==> src/rtl/tnn_pkg.sv <==
// Shared types and constants for the TNN classifier front end.
package tnn_pkg;

    // The classifier family is fixed at six 3-bit features.
    localparam int FEAT_W   = 3;
    localparam int NUM_FEAT = 6;

    // Sequencer FSM states; encodings are visible on the debug port.
    typedef enum logic [1:0] {
        ST_COLLECT = 2'd0,
        ST_SETTLE  = 2'd1,
        ST_HOLD    = 2'd2,
        ST_DRAIN   = 2'd3
    } tnn_state_t;

    // One assembled sample, slot 0 = feature a.
    typedef logic [FEAT_W-1:0] feat_vec_t [NUM_FEAT];

endpackage

==> src/rtl/tnn_result_slot.sv <==
// One-entry valid/ready output register holding the classifier decision,
// plus a counter of decisions accepted downstream.
module tnn_result_slot #(
    parameter int CNT_W = 16
) (
    input  logic             clk,
    input  logic             rst_n,
    input  logic             capture,     // load cap_data this cycle
    input  logic             cap_data,
    input  logic             m_ready,
    output logic             m_valid,
    output logic             m_data,
    output logic             slot_free,   // empty, or being emptied this cycle
    output logic [CNT_W-1:0] sample_cnt
);

    logic             m_valid_q, m_valid_d;
    logic             m_data_q,  m_data_d;
    logic [CNT_W-1:0] cnt_q,     cnt_d;
    logic             m_fire;

    // Handshake: a decision transfers on any cycle where m_valid & m_ready.
    // m_valid never looks at m_ready; m_data only moves on a capture, and a
    // capture is only issued when the slot is free, so m_data is stable
    // while the entry is stalled.
    assign m_fire    = m_valid_q & m_ready;
    assign slot_free = ~m_valid_q | m_ready;

    // Next-state: a capture in the same cycle as a pop keeps m_valid high.
    always_comb begin
        m_valid_d = m_valid_q;
        m_data_d  = m_data_q;
        cnt_d     = cnt_q;
        if (m_fire) begin
            m_valid_d = 1'b0;
            cnt_d     = cnt_q + CNT_W'(1);
        end
        if (capture) begin
            m_valid_d = 1'b1;
            m_data_d  = cap_data;
        end
    end

    // Slot registers with asynchronous clear.
    always_ff @(posedge clk or negedge rst_n) begin
        if (!rst_n) begin
            m_valid_q <= 1'b0;
            m_data_q  <= 1'b0;
            cnt_q     <= '0;
        end else begin
            m_valid_q <= m_valid_d;
            m_data_q  <= m_data_d;
            cnt_q     <= cnt_d;
        end
    end

    assign m_valid    = m_valid_q;
    assign m_data     = m_data_q;
    assign sample_cnt = cnt_q;

endmodule

==> src/rtl/tnn_feature_sequencer.sv <==
// Serial-to-parallel feeder for the combinational TNN classifier: assembles
// six feature beats, holds them while the classifier settles, captures the
// 1-bit decision into a valid/ready output slot, and flags malformed samples.
module tnn_feature_sequencer #(
    parameter int NUM_FEAT      = 6,
    parameter int FEAT_W        = 3,
    parameter int SETTLE_CYCLES = 1,
    parameter int CNT_W         = 16
) (
    input  logic                clk,
    input  logic                rst_n,
    input  logic                s_valid,
    output logic                s_ready,
    input  logic [FEAT_W-1:0]   s_data,
    input  logic                s_last,
    output logic [FEAT_W-1:0]   feat_a,
    output logic [FEAT_W-1:0]   feat_b,
    output logic [FEAT_W-1:0]   feat_c,
    output logic [FEAT_W-1:0]   feat_d,
    output logic [FEAT_W-1:0]   feat_e,
    output logic [FEAT_W-1:0]   feat_f,
    input  logic                cls_in,
    output logic                m_valid,
    input  logic                m_ready,
    output logic                m_data,
    output logic                err_short,
    output logic                err_long,
    output logic [CNT_W-1:0]    sample_cnt,
    output tnn_pkg::tnn_state_t dbg_state
);

    import tnn_pkg::*;

    localparam logic [2:0] LAST_IDX = 3'(NUM_FEAT - 1);

    tnn_state_t        state_q,     state_d;
    logic [2:0]        idx_q,       idx_d;
    logic [3:0]        settle_q,    settle_d;
    logic [FEAT_W-1:0] feat_q [NUM_FEAT];
    logic [FEAT_W-1:0] feat_n [NUM_FEAT];
    logic              err_short_q, err_short_d;
    logic              err_long_q,  err_long_d;
    logic              s_fire;
    logic              capture;
    logic              slot_free;

    // Input handshake: a beat transfers when s_valid & s_ready. s_ready is a
    // pure decode of the state register, never of s_valid.
    assign s_ready = (state_q == ST_COLLECT) || (state_q == ST_DRAIN);
    assign s_fire  = s_valid & s_ready;

    // Sequencer next-state: collect beats, wait for settle, capture, or drain.
    always_comb begin
        state_d     = state_q;
        idx_d       = idx_q;
        settle_d    = settle_q;
        feat_n      = feat_q;
        err_short_d = 1'b0;
        err_long_d  = 1'b0;
        capture     = 1'b0;
        unique case (state_q)
            ST_COLLECT: begin
                if (s_fire) begin
                    if (idx_q == LAST_IDX) begin
                        // Slot f is written even for an over-long sample.
                        feat_n[idx_q] = s_data;
                        idx_d         = 3'd0;
                        if (s_last) begin
                            state_d  = ST_SETTLE;
                            settle_d = 4'(SETTLE_CYCLES);
                        end else begin
                            err_long_d = 1'b1;
                            state_d    = ST_DRAIN;
                        end
                    end else if (s_last) begin
                        // Early s_last: drop the partial sample, keep feat_*.
                        err_short_d = 1'b1;
                        idx_d       = 3'd0;
                    end else begin
                        feat_n[idx_q] = s_data;
                        idx_d         = idx_q + 3'd1;
                    end
                end
            end
            ST_SETTLE: begin
                settle_d = (settle_q != 4'd0) ? settle_q - 4'd1 : 4'd0;
                // Counter reaches zero on this edge: decision is ready.
                if (settle_q <= 4'd1) begin
                    if (slot_free) begin
                        capture = 1'b1;
                        state_d = ST_COLLECT;
                    end else begin
                        state_d = ST_HOLD;
                    end
                end
            end
            ST_HOLD: begin
                if (slot_free) begin
                    capture = 1'b1;
                    state_d = ST_COLLECT;
                end
            end
            ST_DRAIN: begin
                if (s_fire && s_last) begin
                    state_d = ST_COLLECT;
                    idx_d   = 3'd0;
                end
            end
            default: state_d = ST_COLLECT;
        endcase
    end

    // Sequencer registers; reset drops any sample in progress silently.
    always_ff @(posedge clk or negedge rst_n) begin
        if (!rst_n) begin
            state_q     <= ST_COLLECT;
            idx_q       <= 3'd0;
            settle_q    <= 4'd0;
            err_short_q <= 1'b0;
            err_long_q  <= 1'b0;
            for (int i = 0; i < NUM_FEAT; i++) feat_q[i] <= '0;
        end else begin
            state_q     <= state_d;
            idx_q       <= idx_d;
            settle_q    <= settle_d;
            err_short_q <= err_short_d;
            err_long_q  <= err_long_d;
            for (int i = 0; i < NUM_FEAT; i++) feat_q[i] <= feat_n[i];
        end
    end

    tnn_result_slot #(
        .CNT_W (CNT_W)
    ) u_slot (
        .clk        (clk),
        .rst_n      (rst_n),
        .capture    (capture),
        .cap_data   (cls_in),
        .m_ready    (m_ready),
        .m_valid    (m_valid),
        .m_data     (m_data),
        .slot_free  (slot_free),
        .sample_cnt (sample_cnt)
    );

    assign feat_a    = feat_q[0];
    assign feat_b    = feat_q[1];
    assign feat_c    = feat_q[2];
    assign feat_d    = feat_q[3];
    assign feat_e    = feat_q[4];
    assign feat_f    = feat_q[5];
    assign err_short = err_short_q;
    assign err_long  = err_long_q;
    assign dbg_state = state_q;

endmodule

==> config.mk <==
export PLATFORM = ihp-sg13g2
export DESIGN_NAME = tnn_feature_sequencer
export DESIGN_NICKNAME = d
export VERILOG_FILES = /design/src/rtl/tnn_pkg.sv /design/src/rtl/tnn_result_slot.sv /design/src/rtl/tnn_feature_sequencer.sv
export SDC_FILE = /design/constraint.sdc
export NUM_CORES = 1
export LEC_CHECK = 0
export BUFFER_PORTS_ARGS = -buffer_cell sg13g2_buf_1
export CORE_MARGIN = 35
export CORE_UTILIZATION = 54
export CTS_CLUSTER_SIZE = 5
export DETAILED_ROUTE_END_ITERATION = 8
export GPL_TIMING_DRIVEN = 0
export PLACE_DENSITY = 0.81
export SYNTH_ARGS = -nofsm -noshare
export SYNTH_HDL_FRONTEND = slang
export SYNTH_SLANG_ARGS = --single-unit
==> constraint.sdc <==
create_clock -name clk -period 1.5 [get_ports clk]
set_clock_uncertainty 0.2 [all_clocks]
set_input_delay 0.3 -clock clk [delete_from_list [all_inputs] [get_ports clk]]
set_output_delay 0.3 -clock clk [all_outputs]
set_load 0.02 [all_outputs]
==> Word level (Yosys, flattened, before mapping) <==
Cells that the tools add are included.
Widths: inputs -> output; s select.
{ "op_classes": {"n_addsub": 3, "n_lt_le_gt_ge": 3, "eq_ne": 11, "muxes": 36, "n_bitwise": 5, "n_reduce_logical": 12} }
{ "ops": {"columns": ["operator", "count"], "rows": [
  ["$mux 18", 2],
  ["$bwmux 18", 1],
  ["$add 16x1->16 const B", 1],
  ["$mux 4", 4],
  ["$mux 3", 5],
  ["$mux 2", 7],
  ["$mux 1", 12],
  ["$demux 3 s3", 1],
  ["$ne 2x2->1 const B", 4],
  ["$pmux 2 s4", 1],
  ["$pmux 4 s2", 1],
  ["$ne 2x1->1 const B", 3],
  ["$pmux 3 s2", 1],
  ["$reduce_and 3->1", 2],
  ["$reduce_bool 2->1", 3],
  ["$reduce_and 5->1", 1],
  ["$eq 2x2->1 const B", 2],
  ["$ge 4x4->1 const B", 1],
  ["$le 4x1->1 const B", 1],
  ["$lt 4x1->1 const B", 1],
  ["$not 3->4", 1],
  ["$reduce_and 4->1", 1],
  ["$reduce_bool 4->1", 1],
  ["$sub 4x1->4 const B", 1],
  ["other kinds (10)", 12]
]} }
{ "word_totals": {"reg_bits": 47, "inputBits": 9, "output_inout_bits": 41, "elab_cells": 84} }

==> Depth between registers and ports, before layout <==
Gate-level depths: netlist of run 1.
{ "depth": {"word_depth": 8, "depth_mapped": 6, "ltp_nobuf": 4} }

==> By module <==
From an unflattened synthesis of run 1, not the netlist that was laid out.
{ "hier_totals": {"hier_cells": 178, "hier_area_um2": 3882.8} }
{ "by_module_without_submodules": {"columns": ["module", "n_inst", "cells_each", "area_each_um2", "seq_area_each_um2"], "rows": [
  ["tnn_feature_sequencer", 1, 117, 2494.8, 1420.7],
  ["tnn_result_slot", 1, 61, 1388.0, 881.8]
]} }

==> Worst setup path after synthesis of run 1 <==
OpenSTA, ideal clock, no wires.
{ "synth_timing": {"path_type": "input-to-reg", "startpoint": "input port m_ready", "endpoint": "register u_slot.cnt_q[15] (netlist: u_slot.sample_cnt[15])", "setup_ns": 0.124, "arrival_time_ns": 1.001, "required_ns": 1.176, "path_slack_ns": 0.174, "path_stages": 5, "n_path_buf": 1, "path_cell_list": "nand4_1 buf_1 nor4_1 nand3_1 xnor2_1"} }
{ "synth_between": {"elab_chain_cells": 1} }
{ "synth_rtl": {"columns": ["item", "line_no", "rtl"], "rows": [
  ["start: declaration", "tnn_feature_sequencer.sv:24", "input logic m_ready,"],
  ["$and 1x1->1", "tnn_result_slot.sv:26", "assign m_fire = m_valid_q & m_ready;"],
  ["end signal: assignment", "tnn_result_slot.sv:53", "cnt_q <= cnt_d;"],
  ["end: declaration", "tnn_result_slot.sv:19", "logic [CNT_W-1:0] cnt_q, cnt_d;"]
]} }
Every way passes these cells.
A chain may end at the register's enable or synchronous reset.

==> Worst setup path after layout of run 1 <==
{ "layout_timing": {"startpoint": "register idx_q[0]", "endpoint": "register state_q[1] (netlist: dbg_state[1])"} }
{ "layout_between": {"elab_chain_cells": 3} }
{ "layout_rtl": {"columns": ["item", "line_no", "rtl"], "rows": [
  ["start: declaration", "tnn_feature_sequencer.sv:37", "logic [2:0] idx_q, idx_d;"],
  ["start signal: assignment", "tnn_feature_sequencer.sv:124", "idx_q <= idx_d;"],
  ["$eq 3x3->1", "tnn_feature_sequencer.sv:64", "if (idx_q == LAST_IDX) begin"],
  ["$ne 2x1->1 (no line)", null, null],
  ["$reduce_and 5->1 (no line)", null, null],
  ["end signal: assignment", "tnn_feature_sequencer.sv:123", "state_q <= state_d;"],
  ["end: declaration", "tnn_feature_sequencer.sv:36", "tnn_state_t state_q, state_d;"]
]} }
Every way passes these cells.

==> impl_metrics.tcl, run 1 <==
set metrics [dict create \
    crit_chain "buf_2, buf_1, nand3b_1, or3_1, buf_1, a21o_1, nand3_1" \
    clk_latency_ps 230 \
    first_pass_iters 4 \
    start_util_pct 57.03 \
    yosys_warnings 1 \
    avgSynthCellArea_sq_um 21.48 \
    fin_util_pct 66.37 \
    hold_buffers 0 \
    rows 21 \
    fin_tns_setup_ps 0 \
    rsz0062_at_grt "no" \
    holdWs_ps 60.15 \
    ys_ff_latch 47 \
    drc 0 \
    drt-initial-drc-count 71 \
    clockBufferDepth 2 \
    cts.clk_slew.worst_paths_ps 40 \
    min_path_type "primary input to register" \
    cp_slowest_cell "nand3b_1" \
    hpwl_um 5677 \
    grt_pass1_vias 1450 \
    cpMostUsedCell "buf_1" \
    syn_to_final_growth_pct 16.36 \
    drive_above_1_share_pct 9.312 \
    drv_slew 0 \
    fmax_mhz 689.4 \
    syn_inst 176 \
    gp_congestion 0.4927 \
    path_delay_family "simple AND/OR/NAND/NOR gates" \
    tritoncts "done" \
    clkSinkCount 47 \
    cts_root_buffer "buf_4" \
    slew_headroom_pct 86.01 \
    dp_slack_ps -49.43 \
    worst-setup-path-type "register to register" \
    grt_antenna_before_repair 0 \
    routed_wl_um 6981 \
    wire_per_inst_um 28.26 \
    period_minus_slack_ps 1451 \
    power_density_nw_per_um2 762.5 \
    critical_path_arrival_ps 1360 \
    yosysSeqAreaShare_pct 60.89 \
    syn-num-nets 185 \
    grt_first_pass_wirelength_um 10220 \
    port_buffers 49 \
    die_y_um 153.7 \
    fin_nets 257 \
    r2r_setup_slack_ps 50 \
    grt_use_total_pct 3.957 \
    cp.required_ps 1410 \
    setup_violations 0 \
    avgViaCountPerCell 5.846 \
    syn_area_sq_um 3781 \
    cts.htree.levels 3 \
    die_x_um 153.7 \
    p_leak_nw 162.8 \
    peakVddDrop_uv 3685 \
    synth_cell_types 28 \
    dieArea_sq_um 23620 \
    cap_viol_max_count 0 \
    endpoint_kind "register" \
    max_stage_delay_ps 240 \
    grt.overflow.total 0 \
    fillerInstances 321 \
    drv_fanout 0 \
    numCtsBuffers 9 \
    antenna_cells 0 \
    outcome "complete, no violations" \
    vias 1444 \
    num_io_pins 50 \
    grt_max_degree 9 \
    ant_nets 0 \
    nWellTaps 0 \
    tightest_slew_ps 350.8 \
    crit_buf_inv 3 \
    start_kind "register" \
    cp_max_fo 8 \
    post-route-period-util_pct 96.71 \
    core_sq_um 6630 \
    hold_viol_final 0 \
    worst_slack_ps 49.39 \
]
==> cell families after synthesis <==
kind of cell / Yosys count / synth area share, %
compound gates: 17 / 4.555
xor+xnor: 16 / 6.142
buf+inv: 15 / 2.879
flops: 47 / 60.89
mux: 21 / 10.08
simple gates: 60 / 15.45
==> sequential cells by signal, indices dropped and copies added, names as in the netlist, 2 cells and up <==
name               count
u_slot.sample_cnt     16
settle_q               4
feat_a                 3
feat_b                 3
feat_c                 3
feat_d                 3
feat_e                 3
feat_f                 3
idx_q                  3
dbg_state              2
==> Yosys cell counts (all sizes together) <==
cell type	number	area (sq um)
or2	3	27.22
a21o	3	38.10
nand4	3	32.66
or4	2	29.03
nor2b	3	27.22
nor2	11	83.46
o21ai	7	63.50
and4	1	14.52
nand2b	3	27.22
buf	5	54.43
and2	2	18.14
xor2	4	58.06
a21oi	3	27.22
nand3	9	81.65
a22oi	4	43.39
xnor2	12	174.2
nand3b	2	25.40
nand2	11	79.83
or3	1	12.70
dfrbpq	47	2302
inv	10	54.43
nor3	3	27.22
nor4	6	97.98
mux2	21	381.0
==> repair_timing <==
| item | 4_1_cts | 5_1_grt |
|---|---|---|
| pin swaps | 0 | 1 |
| setup buffers | 1 | 1 |
| resized for setup | 5 | 5 |
| endpoints found under the setup margin | 16 | 1 |
| gates cloned | 0 | 0 |
==> stage by stage <==
step                std cells  power (mW)  instance area (sq um)
finish                    247       3.355                   4400
global route              247       3.499                   4400
CTS                       246       3.394                   4373
detailed placement        235       2.923                   4209
global placement          225       2.898                   4137
floorplan                 176       2.628                   3781
==> placed cells by master, fill, tap and decap left out, types with 4 or more instances in the layout <==
cell type  synthesis  routed
a22oi_1            4       4
dfrbpq_1          47      45
xor2_1             4       4
mux2_1            21      21
nor2_1            10      10
o21ai_1            7       7
buf_1              3      59
xnor2_1           12      12
nand2_1           11      11
buf_4              0      11
nand3_1            9       9
inv_1             10      11
==> worst paths after layout <==
check	from	to	cells past startpoint
min in group asynchronous	rst_n	u_slot.sample_cnt[15]	2
hold / removal	cls_in	u_slot.m_data	2
hold reg to reg	u_slot.sample_cnt[15]	u_slot.sample_cnt[15]	1
setup reg to reg	idx_q[0]	dbg_state[1]	7
max in group asynchronous	rst_n	feat_e[2]	4
setup / recovery	idx_q[0]	dbg_state[1]	7
==> where the power goes <==
part           internal, mW  switching [mW]
registers              2.12           0.123
logic                 0.266           0.377
clock network         0.222           0.251
total                  2.60           0.751
==> per-layer routing <==
metal   GRT usage, %  vias up  routed length, um  share of wire [%]
Metal1             -      790                  -                  -
Metal2         10.06      632               4007                 57
Metal3         6.167       22               2895                 41
Metal4             0        0                 78                1.1
Metal5             0        -                  0                  0
==> final cells by class <==
cell class              instances  area, sq um  share of cell area [%]
plain buffers                   5        56.25                   1.278
clock inverters                 1        5.443                  0.1237
clock buffers                   9        130.6                   2.969
inverters                      10        54.43                   1.237
flip-flops and latches         47         2306                   52.41
multi-input cells             114         1372                   31.18
repair buffers                 61        475.4                   10.80
(Power assumes the default switching activity.)
==> run 2, diff against run 1 <==
- ABC_AREA: default -> 1
- CELL_PAD_IN_SITES_DETAIL_PLACEMENT: default -> 1
- CELL_PAD_IN_SITES_GLOBAL_PLACEMENT: default -> 2
- CORE_UTILIZATION: 54 -> 35
- PLACE_DENSITY: 0.81 -> 0.77
==> impl_metrics.tcl, run 2 <==
set metrics [dict create \
    first_pass_iters 4 \
    avgSynthCellArea_sq_um 17.55 \
    cts.htree.levels 3 \
    clk_latency_ps 240 \
    outcome "complete, no violations" \
    tritoncts "done" \
    ys_ff_latch 47 \
    core_sq_um 10190 \
    power_density_nw_per_um2 913.5 \
    p_leak_nw 327.0 \
    cp.required_ps 1410 \
    drv_slew 0 \
    multi_input_area_sq_um 1354 \
    grt_use_total_pct 3.776 \
    cts.clk_slew.worst_paths_ps 50 \
    drt-initial-drc-count 52 \
    cts_root_buffer "buf_4" \
    synth-xor-area-share_pct 4.231 \
    hold_depth 2 \
    synthFlopType "dfrbpq_1" \
    syn_area_sq_um 3774 \
    rows 26 \
    endpoint_kind "register" \
    yosysSeqAreaShare_pct 61.01 \
    place_area_sq_um 4199 \
    yosysTopAreaCell "dfrbpq_1" \
    layout_common_cells "100 x buf_1, 39 x dfrbpq_1, 32 x nand2_1" \
    ys_top_cells_by_count "47 x dfrbpq_1, 37 x nand2_1, 29 x o21ai_1, 25 x inv_1, 14 x nor2_1" \
    drive_above_1_share_pct 16.01 \
    wire_per_inst_um 26.22 \
    slew_headroom_pct 90.69 \
    hold_buffers 0 \
    synth_comb_area_leader "simple AND/OR/NAND/NOR gates" \
    worst-setup-path-type "register to register" \
    drv_fanout 0 \
    fin_nets 336 \
    numCtsBuffers 9 \
    post-route-period-util_pct 99.85 \
    fillerInstances 717 \
    stdcell_area_sq_um 4803 \
    nWellTaps 0 \
    avgViaCountPerCell 5.471 \
    setup_violations 0 \
    reg2reg_depth 12 \
    dp_slack_ps -275.3 \
    largest_register_ffs 16 \
    place_inst 273 \
    hpwl_um 6355 \
    ant_nets 0 \
    tightest_slew_ps 233.3 \
    num_io_pins 50 \
    fin_cells 331 \
    clkSinkCount 47 \
    drc 0 \
    grt_pass1_vias 1802 \
    period_minus_slack_ps 1498 \
    gp_congestion 0.5023 \
    cp_max_fo 5 \
    vias 1811 \
    yosysMostFrequentCell "dfrbpq_1" \
    grt.overflow.total 0 \
    grt_antenna_before_repair 0 \
    syn-num-nets 224 \
    synth_area_leaders "dfrbpq_1 61%, nand2_1 7.1%, o21ai_1 7.0%, inv_1 3.6%, xnor2_1 3.5%" \
    die_x_um 173.8 \
    wl_metal4_um 108 \
    peakVddDrop_uv 7528 \
    synthSimpleGateAreaFrac_pct 19.86 \
    final_common_cell "buf_1" \
    grt_first_pass_wirelength_um 12650 \
    routed_wl_um 8678 \
    syn_to_final_growth_pct 27.26 \
    min_path_type "primary input to register" \
    critical_path_arrival_ps 1410 \
    die_y_um 173.8 \
    hold_viol_final 0 \
    fmax_mhz 667.7 \
    start_kind "register" \
    synth_top_area_share_pct 61.01 \
    syn_inst 215 \
    regArea_sq_um 2317 \
    antenna_cells 0 \
    wl_metal3_um 3765 \
    grt_max_degree 9 \
    dieArea_sq_um 30220 \
    synth_cell_types 22 \
    synth_compound_area_share_pct 9.952 \
    power_mw 4.388 \
    cap_viol_max_count 0 \
    start_util_pct 37.04 \
    worst_slack_ps 2.247 \
    rsz0062_at_grt "yes" \
    synthMuxAreaShare_pct 0.4808 \
    port_buffers 49 \
    route.layer.metal2.wl_um 4805 \
    clockBufferDepth 2 \
    yosys_warnings 1 \
    holdWs_ps 48.55 \
]
==> run 2: repair_timing <==
item | in CTS | in global routing
setup buffers | 23 | 21
endpoints found under the setup margin | 6 | 24
gates resized for setup | 10 | 15
pin swaps | 11 | 18
==> run 2: metal layers <==
| metal | global-route usage, % | up-vias | share of wire [%] |
|---|---|---|---|
| Metal5 | 0 | - | 0 |
| Metal2 | 9.467 | 815 | 55 |
| Metal4 | 0 | 0 | 1.2 |
| Metal3 | 5.999 | 27 | 43 |
| Metal1 | - | 969 | - |
==> run 2: metrics by stage <==
| step | setup TNS, ps | utilization, % |
|---|---|---|
| 2_1_floorplan | 0 | - |
| 4_1_cts | 0 | 45.03 |
| 5_1_grt | -452.4 | 47.13 |
| 3_3_place_gp | -19730 | 40.56 |
| 6_report | 0 | 47.13 |
| 3_5_place_dp | -1505 | 41.20 |
==> run 2: final timing paths <==
kind / slack (ps) / from / to
worst max-delay path: 2 / dbg_state[1] / feat_f[2]
worst min-delay path: 50 / cls_in / u_slot.m_data
worst max register to register: 2 / dbg_state[1] / feat_f[2]
worst min register to register: 90 / feat_e[1] / feat_e[1]
max in group asynchronous: 360 / rst_n / feat_b[2]
min in group asynchronous: 190 / rst_n / feat_e[2]
==> run 2: area by class of cell <==
cell class,count,area share (%)
clock inverters,1,0.1133
flip-flops and latches,47,48.24
inverters,29,3.740
repair buffers,101,16.24
multi-input cells,139,28.18
clock buffers,14,3.476
==> run 2: critical path: stages, from the launching register on <==
cell and delay [ps]:
dfrbpq_2 230, buf_1 90, nand2_2 40, nand2_2 50, a21o_1 120, nor3_2 130
nand2_2 100, buf_1 80, buf_1 70, buf_1 60, buf_1 60, buf_1 70
o21ai_1 70
==> run 2: cell families after synthesis <==
family                    count (synthesis)
xor gates and xnor gates                 11
muxes                                     1
and+or+nand+nor                          87
DFF                                      47
buffers and inverters                    29
AOI/OAI and AO/OA                        40
==> run 2: power breakdown <==
part,internal [mW],switching (mW)
registers,2.29,0.203
logic,0.520,0.824
clock network,0.260,0.286
